## src/rtl/axi_default_slave.sv

```systemverilog
// Terminating AXI4 slave for unmapped addresses: every burst completes with DECERR,
// write data is discarded, reads return zeros, and a sticky log records the first offender.
module axi_default_slave #(
  parameter int ID_W   = 8,
  parameter int ADDR_W = 32,
  parameter int DATA_W = 32,
  parameter int CNT_W  = 8
) (
  input  logic                clk,
  input  logic                rst,
  input  logic [ID_W-1:0]     AWID,
  input  logic [ADDR_W-1:0]   AWADDR,
  input  logic [7:0]          AWLEN,
  input  logic                AWVALID,
  output logic                AWREADY,
  input  logic [DATA_W-1:0]   WDATA,
  input  logic [DATA_W/8-1:0] WSTRB,
  input  logic                WLAST,
  input  logic                WVALID,
  output logic                WREADY,
  output logic [ID_W-1:0]     BID,
  output logic [1:0]          BRESP,
  output logic                BVALID,
  input  logic                BREADY,
  input  logic [ID_W-1:0]     ARID,
  input  logic [ADDR_W-1:0]   ARADDR,
  input  logic [7:0]          ARLEN,
  input  logic                ARVALID,
  output logic                ARREADY,
  output logic [ID_W-1:0]     RID,
  output logic [DATA_W-1:0]   RDATA,
  output logic [1:0]          RRESP,
  output logic                RLAST,
  output logic                RVALID,
  input  logic                RREADY,
  input  logic                err_clr,
  output logic                err_valid,
  output logic [ADDR_W-1:0]   err_addr,
  output logic                err_is_write,
  output logic [CNT_W-1:0]    err_count
);

  localparam logic [1:0] RESP_DECERR = 2'b11;

  typedef enum logic [1:0] {W_IDLE, W_DATA, W_RESP} w_state_t;
  typedef enum logic       {R_IDLE, R_DATA}         r_state_t;

  w_state_t        w_state, w_state_next;
  r_state_t        r_state, r_state_next;
  logic [ID_W-1:0] bid_q, rid_q;
  logic [7:0]      rlen_q, rcnt_q;
  logic            aw_hs, ar_hs, r_hs, r_last;
  logic [1:0]      log_inc;
  logic            log_empty;

  // Write data, strobes and burst length are intentionally ignored.
  logic unused_inputs;
  assign unused_inputs = ^{AWLEN, WDATA, WSTRB};

  function automatic logic [CNT_W-1:0] sat_add(input logic [CNT_W-1:0] base,
                                               input logic [1:0]       inc);
    logic [CNT_W:0] sum;
    sum = {1'b0, base} + {{(CNT_W-1){1'b0}}, inc};
    return sum[CNT_W] ? {CNT_W{1'b1}} : sum[CNT_W-1:0];
  endfunction

  assign aw_hs  = AWVALID && (w_state == W_IDLE);
  assign ar_hs  = ARVALID && (r_state == R_IDLE);
  assign r_last = (rcnt_q == rlen_q);
  assign r_hs   = RREADY && (r_state == R_DATA);

  always_comb begin
    w_state_next = w_state;
    AWREADY      = 1'b0;
    WREADY       = 1'b0;
    BVALID       = 1'b0;
    BID          = bid_q;
    BRESP        = RESP_DECERR;
    unique case (w_state)
      W_IDLE: begin
        AWREADY = 1'b1;
        if (AWVALID) w_state_next = W_DATA;
      end
      W_DATA: begin
        WREADY = 1'b1;
        if (WVALID && WLAST) w_state_next = W_RESP;
      end
      W_RESP: begin
        BVALID = 1'b1;
        if (BREADY) w_state_next = W_IDLE;
      end
      default: w_state_next = W_IDLE;
    endcase
  end

  always_comb begin
    r_state_next = r_state;
    ARREADY      = 1'b0;
    RVALID       = 1'b0;
    RLAST        = 1'b0;
    RID          = rid_q;
    RDATA        = '0;
    RRESP        = RESP_DECERR;
    unique case (r_state)
      R_IDLE: begin
        ARREADY = 1'b1;
        if (ARVALID) r_state_next = R_DATA;
      end
      R_DATA: begin
        RVALID = 1'b1;
        RLAST  = r_last;
        if (RREADY && r_last) r_state_next = R_IDLE;
      end
      default: r_state_next = R_IDLE;
    endcase
  end

  always_ff @(posedge clk or posedge rst) begin
    if (rst) begin
      w_state <= W_IDLE;
      bid_q   <= '0;
    end else begin
      w_state <= w_state_next;
      if (aw_hs) bid_q <= AWID;
    end
  end

  always_ff @(posedge clk or posedge rst) begin
    if (rst) begin
      r_state <= R_IDLE;
      rid_q   <= '0;
      rlen_q  <= '0;
      rcnt_q  <= '0;
    end else begin
      r_state <= r_state_next;
      if (ar_hs) begin
        rid_q  <= ARID;
        rlen_q <= ARLEN;
        rcnt_q <= '0;
      end else if (r_hs && !r_last) begin
        rcnt_q <= rcnt_q + 8'd1;
      end
    end
  end

  // Clear takes effect before same-cycle events, so a coinciding handshake lands in a fresh log.
  assign log_inc   = {1'b0, aw_hs} + {1'b0, ar_hs};
  assign log_empty = err_clr || !err_valid;

  always_ff @(posedge clk or posedge rst) begin
    if (rst) begin
      err_valid    <= 1'b0;
      err_addr     <= '0;
      err_is_write <= 1'b0;
      err_count    <= '0;
    end else begin
      err_count <= sat_add(err_clr ? '0 : err_count, log_inc);
      if (log_empty && aw_hs) begin
        err_valid    <= 1'b1;
        err_addr     <= AWADDR;
        err_is_write <= 1'b1;
      end else if (log_empty && ar_hs) begin
        err_valid    <= 1'b1;
        err_addr     <= ARADDR;
        err_is_write <= 1'b0;
      end else if (err_clr) begin
        err_valid    <= 1'b0;
        err_addr     <= '0;
        err_is_write <= 1'b0;
      end
    end
  end

endmodule

```

## config.mk

```make
export PLATFORM = ihp-sg13g2
export DESIGN_NAME = axi_default_slave
export DESIGN_NICKNAME = d
export VERILOG_FILES = /design/src/rtl/axi_default_slave.sv
export SDC_FILE = /design/constraint.sdc
export NUM_CORES = 1
export LEC_CHECK = 0
export BUFFER_PORTS_ARGS = -buffer_cell sg13g2_buf_1
export CAP_MARGIN = 20
export CORE_MARGIN = 24
export CORE_UTILIZATION = 30
export DETAILED_ROUTE_END_ITERATION = 7
export PLACE_DENSITY = 0.58
export RECOVER_POWER = 50
export SLEW_MARGIN = 10
export SYNTH_ARGS = -nofsm -noshare
export SYNTH_HDL_FRONTEND = slang
export SYNTH_SLANG_ARGS = --single-unit
```

## constraint.sdc

```tcl
create_clock -name clk -period 2.8 [get_ports clk]
set_input_delay 0.56 -clock clk [delete_from_list [all_inputs] [get_ports clk]]
set_output_delay 0.56 -clock clk [all_outputs]
set_load 0.02 [all_outputs]
```

==> results of run 1 <==
==> layer usage <==
metal	wire length, um	vias to the layer above
Metal1	-	1650
Metal2	7710	1347
Metal3	8830	22
Metal4	91	0
Metal5	0	-
==> cells by family after synthesis <==
logic type	count (synthesis)	share of synthesized area (%)
other	2	0.213
multiplexers	29	7.73
AO/OA/AOI/OAI	53	8.30
AND/OR/NAND/NOR	133	17.0
flip-flops	77	55.4
XOR/XNOR	14	2.99
buffers and inverters	63	8.32
==> worst max path at each step <==
stage | slack (ps) | from | endpoint | cells past startpoint
2_1_floorplan | 690 | rst | BID[0] | 1
3_3_place_gp | 920 | ARVALID | err_addr[24] | 9
3_5_place_dp | 870 | ARVALID | err_addr[27] | 9
4_1_cts | 810 | rcnt_q[3] | RLAST | 5
5_1_grt | 720 | rcnt_q[3] | RLAST | 5
6_report | 860 | rcnt_q[3] | RLAST | 5
==> final cells by class <==
class / count / share of cell area [%]
flip-flops and latches: 77 / 43.3
multi-input cells: 229 / 28.1
repair buffers: 192 / 16.0
clock buffers: 17 / 8.61
tie cells: 36 / 3.00
inverters: 12 / 0.750
clock inverters: 3 / 0.188
==> where the power goes <==
group	switching, mW	total, mW	internal [mW]
combinational	0.553	0.923	0.370
sequential	0.150	2.17	2.02
clock	0.356	1.21	0.857
total	1.06	4.31	3.25
==> per-stage QoR <==
stage | cells | hold WS (ps) | utilization (%) | total power, mW | setup slack (ps)
after detailed placement | 546 | 274 | 35.9 | 3.12 | 875
final | 566 | 279 | 39.3 | 4.31 | 861
after CTS | 566 | 282 | 39.4 | 4.36 | 808
after floorplan | 405 | 289 | - | 2.81 | 694
after global placement | 546 | 270 | 35.9 | 3.11 | 920
after global routing | 566 | 300 | 39.3 | 4.51 | 722
==> critical path: stages (launching register included) <==
cell and delay, ps:
dfrbpq_1 240, xor2_1 130, nor4_2 270, nand2_1 170
nor2_1 110, buf_1 160
==> sequential cells by signal, indices dropped and copies added (netlist names) <==
register	cells
BID	8
err_valid	1
rlen_q	8
err_is_write	1
r_state	1
w_state	2
err_count	8
err_addr	32
rcnt_q	8
RID	8
==> layout by cell type, fill, tap and decap left out, drive strengths merged, types with 2 or more instances in the layout <==
cell,Yosys,layout
buf,51,209
nand2,79,79
dfrbpq,77,77
a22oi,34,34
tielo,1,32
mux2,29,29
inv,12,15
nor2,13,13
nand3,9,9
o21ai,9,9
xor2,8,8
a21oi,8,8
xnor2,6,6
nor3,6,6
nor4,5,5
nor2b,4,4
and2,4,4
and4,4,4
tiehi,1,4
nand2b,2,2
a21o,2,2
nand4,2,2
or3,2,2
==> results.md, run 1 <==
- Outcome: finished with violations
- Failing checks: fanout limit
- Worst skew pair latency: between 200 and 300 ps
- Root Driver: buf_8
- CTS Buf Count: 17
- Final ANT Viol Nets: 0
- RSZ-0062 raised after global routing: false
- Post-synth top area cell: dfrbpq_1
- CTS tree: done
- Max-fanout violation count: 1
- WL/cell: 29.4 um
- Number of antenna repair diodes: 0
- Die Y: 199 um
- Sinks on Clock Net: 77
- #FFs+latches synth: 77
- CP max FO: 7
- # setup viols final: 0
- DP HPWL: 14,000 um
- CTS resizes: 0
- Core Area: between 0.02 and 0.025 mm^2
- R2R Setup Slk: 1290 ps
- Reg area: 0.00377 mm^2
- Share of post-route cells with drive strength above 1: 4.95%
- First DRT Iteration DRCs: 136
- Top Usage Layer GRT: Metal2
- Crit path launch type: register
- Row Count: 39
- Design area: roughly 0.0087 mm^2
- Total Neg Setup Slack: 0 ps
- Fin crit share: 69.2%
- H-tree depth: 4
- Clk buf depth: 2
- Minimum clock period: 1940 ps
- Crit end category: output port
- Post-Route WL: 16,600 um
- F_max: 516 MHz
- Avg Vias per Cell: 5.33
- Syn. warnings: 1
- Worst R2R End: err_count[6]
- Multi-input gate area: about 0.0024 mm^2
- Grt total ovfl: 0
- GR Util Metal3: 10.5%
- Global-route Metal4 utilization: 0%
- Initial Util: 30.7%
- Hold Crit Start: err_addr[4]
- Vias: 3,019
- Static leakage: ~890 nW
- Total track usage: 5.64%
- First-pass GRT wire length: roughly 24,000 um
- Synth cell count leaders: nand2_1, dfrbpq_1, buf_1
- Top cell type's share of synthesized area: between 50% and 60%
- Die area: 0.0395 mm^2
- Port Buf Inserts: 160
- Synth top area cells: dfrbpq_1, nand2_1, mux2_1
- Fin. max-slew vios: 0
- CTS clock-pin slew for the worst setup and hold paths: 30 ps
- Metal2 usage: 12.2%
- Avg Cell Area, Syn: ~18 um^2
- Area after DPL: slightly below 0.008 mm^2
- Cell with the most instances after synthesis: nand2_1
- Hold buffers post-CTS: 0
- Hold endpoint: err_addr[4]
- Final Skew: 5.09 ps
- Max_cap viols: 0
- Initial antenna violation count: 0
- Tap Count: 0
- WP data required: 2240 ps
- Syn Inst Count: 371
- Reg2reg path depth: 6
- Hold Fails Final Rpt: 0
- Netlist Area Pre-Place: 0.00681 mm^2
- Gpl congestion: 0.628
- Min-Delay Path Depth: 2
- Reg-to-reg critical path startpoint: r_state
- Vias in the first global route: 3,342
- Num ports: 241
- Worst Hold Class: register to register
- Setup Fix Bufs, Post-CTS: 0
- Slew headroom: 85.4%
- # DRC: 0
- Largest net degree at the start of global routing: 17
- Least-Margin Pin Slew: 367 ps
- Die W: just under 200 um
- Post-synth cell types: 35
- Area growth syn-to-layout: 27.9%
- PD cells: 495 mW/mm^2
- Length of the first detailed-routing pass in iterations: 4
- Sequential fraction of the synthesis area: 55.4%
- WS Path Type: register to output port
- Worst EP arrival: around 1400 ps
- Peak VDD IR: 2.54 mV
- Nets: 706
- Fillers: 1,396
- Ys flop type: dfrbpq_1
Note: power is estimated with default switching activity, not from simulation.
==> inputs of run 2 (changes only) <==
Settings changed: PLACE_DENSITY 0.58 to 0.6.
Clock period 2.8 ns to 1.6 ns, I/O delays scaled along.
==> run 2 against run 1 <==
  * The flow still finishes with violations (fanout limit)
  * Routed wire length grew 3.4%
  * Register-to-register slack got worse by 1100 ps
  * Cell count up 2.3%
  * Largest power group unchanged
  * Highest routed layer unchanged
==> results.md, run 2 (synthesis results as in run 1) <==
- Hold buffers post-CTS: 0
- Area after DPL: 0.00812 mm^2
- Routed wl Metal3: 8250 um
- Setup ws final: between 100 and 150 ps
- Num ports: 241
- Fin. max-slew vios: 0
- # DRC: 0
- CTS clock-pin slew for the worst setup and hold paths: 30 ps
- Metal4 wire length: around 80 um
- # setup viols final: 0
- RSZ-0062 raised after global routing: false
- Critical-path cell list: xor2_1, nor4_2, nand2_2, nor2_2, buf_1
- Worst Hold Class: input pin to register
- Row Count: 39
- Port Buf Inserts: 160
- Die area: 0.0395 mm^2
- Die W: 199 um
- Area growth syn-to-layout: 30.3%
- Static leakage: a little under 900 nW
- Setup crit start: rcnt_q[4]
- Largest net degree at the start of global routing: 17
- Hold Fails Final Rpt: 0
- CP max FO: 6
- Post-Route WL: 17,200 um
- Clock power share: 28.0%
- Fin util: 40.1%
- Sinks on Clock Net: 77
- Worst skew pair latency: approximately 290 ps
- Gpl congestion: 0.600
- First DRT Iteration DRCs: 114
- Nets: 719
- Slew headroom: 86.9%
- Total Neg Setup Slack: 0 ps
- DP HPWL: ~14,000 um
- Core Area: 0.0221 mm^2
- Worst R2R End: err_addr[26]
- Crit end category: output port
- Peak VDD IR: 6.89 mV
- Sequential share of power: 50.0%
- Fin crit share: 91.7%
- Clk buf depth: 2
- Share of post-route cells with drive strength above 1: under 10%
- Post-Place Setup Slack: roughly 130 ps
- Reg-to-reg critical path startpoint: w_state[1]
- Initial Util: 30.7%
- Slowest-stage cell, CP: dfrbpq_1
- CTS Buf Count: 17
- Grt total ovfl: 0
- Design area: 0.00887 mm^2
- WS Path Type: register to output port
- Worst stage delay on the critical path: about 220 ps
- Max-fanout violation count: 1
- Most common cell after layout, fill and taps aside: buf_1
- F_max: between 600 and 700 MHz
- PD cells: 856 mW/mm^2
- Fillers: approximately 1,400
- Length of the first detailed-routing pass in iterations: 6
- Die Y: 199 um
- Setup Fix Bufs, Post-CTS: 0
- Routed length on Metal2: 8870 um
- Most frequent cells in the layout: buf_1, nand2_1, dfrbpq_1
- Reg with most FFs: err_addr
- P_int: 5.72 mW
- Initial antenna violation count: 0
- Setup crit end: RLAST
- Outcome: finished with violations
- Tap Count: 0
- Gate power share: between 20% and 30%
- Final ANT Viol Nets: 0
- WL/cell: 29.7 um
- Total track usage: 5.81%
- Failing checks: fanout limit
- Crit path launch type: register
- Reg2reg path depth: 7
- R2R Setup Slk: between 200 and 250 ps
- Root Driver: buf_8
- Max FFs per register: 32
- Hold Crit Start: BREADY
- Vias in the first global route: between 3,000 and 4,000
- Switching power: 1.87 mW
- Max_cap viols: 0
- Total power: 7.59 mW
- Avg Vias per Cell: 5.33
- Number of antenna repair diodes: 0
- WP data required: 1280 ps
- CTS tree: done
- Vias: slightly above 3,000
- Least-Margin Pin Slew: 327 ps
- Minimum clock period: 1470 ps
- H-tree depth: 4
- Worst EP arrival: 1150 ps
- Final Skew: 2.55 ps
- Net Sw Frac: 24.7%
- First-pass GRT wire length: 25,200 um
-- run 2: critical path: cells and delay by family (launching register included) --
kind | cells | cell delay (ps)
buf+inv | 1 | 140
simple gates | 3 | 370
xor+xnor | 1 | 130
flops | 1 | 220
-- run 2: area by class of cell --
type / instances / area [um^2] / share of cell area, %
timing repair buffer: 205 / 1550 / 17.5
sequential: 77 / 3770 / 42.5
clock inverter: 3 / 16.3 / 0.184
multi-input combinational: 229 / 2450 / 27.7
inverter: 12 / 65.3 / 0.736
clock buffer: 17 / 749 / 8.45
tie: 36 / 261 / 2.95
-- run 2: worst min-delay path by stage --
stage | end | cells after the start | slack, ps
floorplan | rcnt_q[7] | 2 | 290
global route | w_state[1] | 2 | 140
detailed placement | err_addr[20] | 2 | 270
global placement | err_addr[8] | 2 | 270
finish | w_state[1] | 2 | 170
CTS | w_state[1] | 2 | 140
-- run 2: what timing repair did --
item / in CTS / in global routing
resized for setup: 0 / 3
endpoints found under the setup margin: 0 / 1
hold endpoints to repair: 0 / 0
-- run 2: power by group through the flow --
stage / clock [mW] / sequential (mW) / combinational, mW
after floorplan: 0 / 4.04 / 0.866
after global placement: 0 / 3.80 / 1.68
after detailed placement: 0 / 3.83 / 1.70
after CTS: 2.17 / 3.81 / 1.71
after global routing: 2.24 / 3.86 / 1.85
final: 2.12 / 3.80 / 1.67
-- run 2: stage by stage --
| step | hold slack [ps] | cells |
|---|---|---|
| floorplan | 289 | 405 |
| global placement | 271 | 559 |
| detailed placement | 271 | 559 |
| CTS | 143 | 579 |
| global route | 138 | 579 |
| finish | 170 | 579 |
-- run 2: per-layer routing --
layer	GRT usage (%)	vias to the layer above	part of all wire [%]
Metal1	-	1675	-
Metal2	13.6	1386	52
Metal3	9.98	25	48
Metal4	0	0	0.48
Metal5	0	-	0
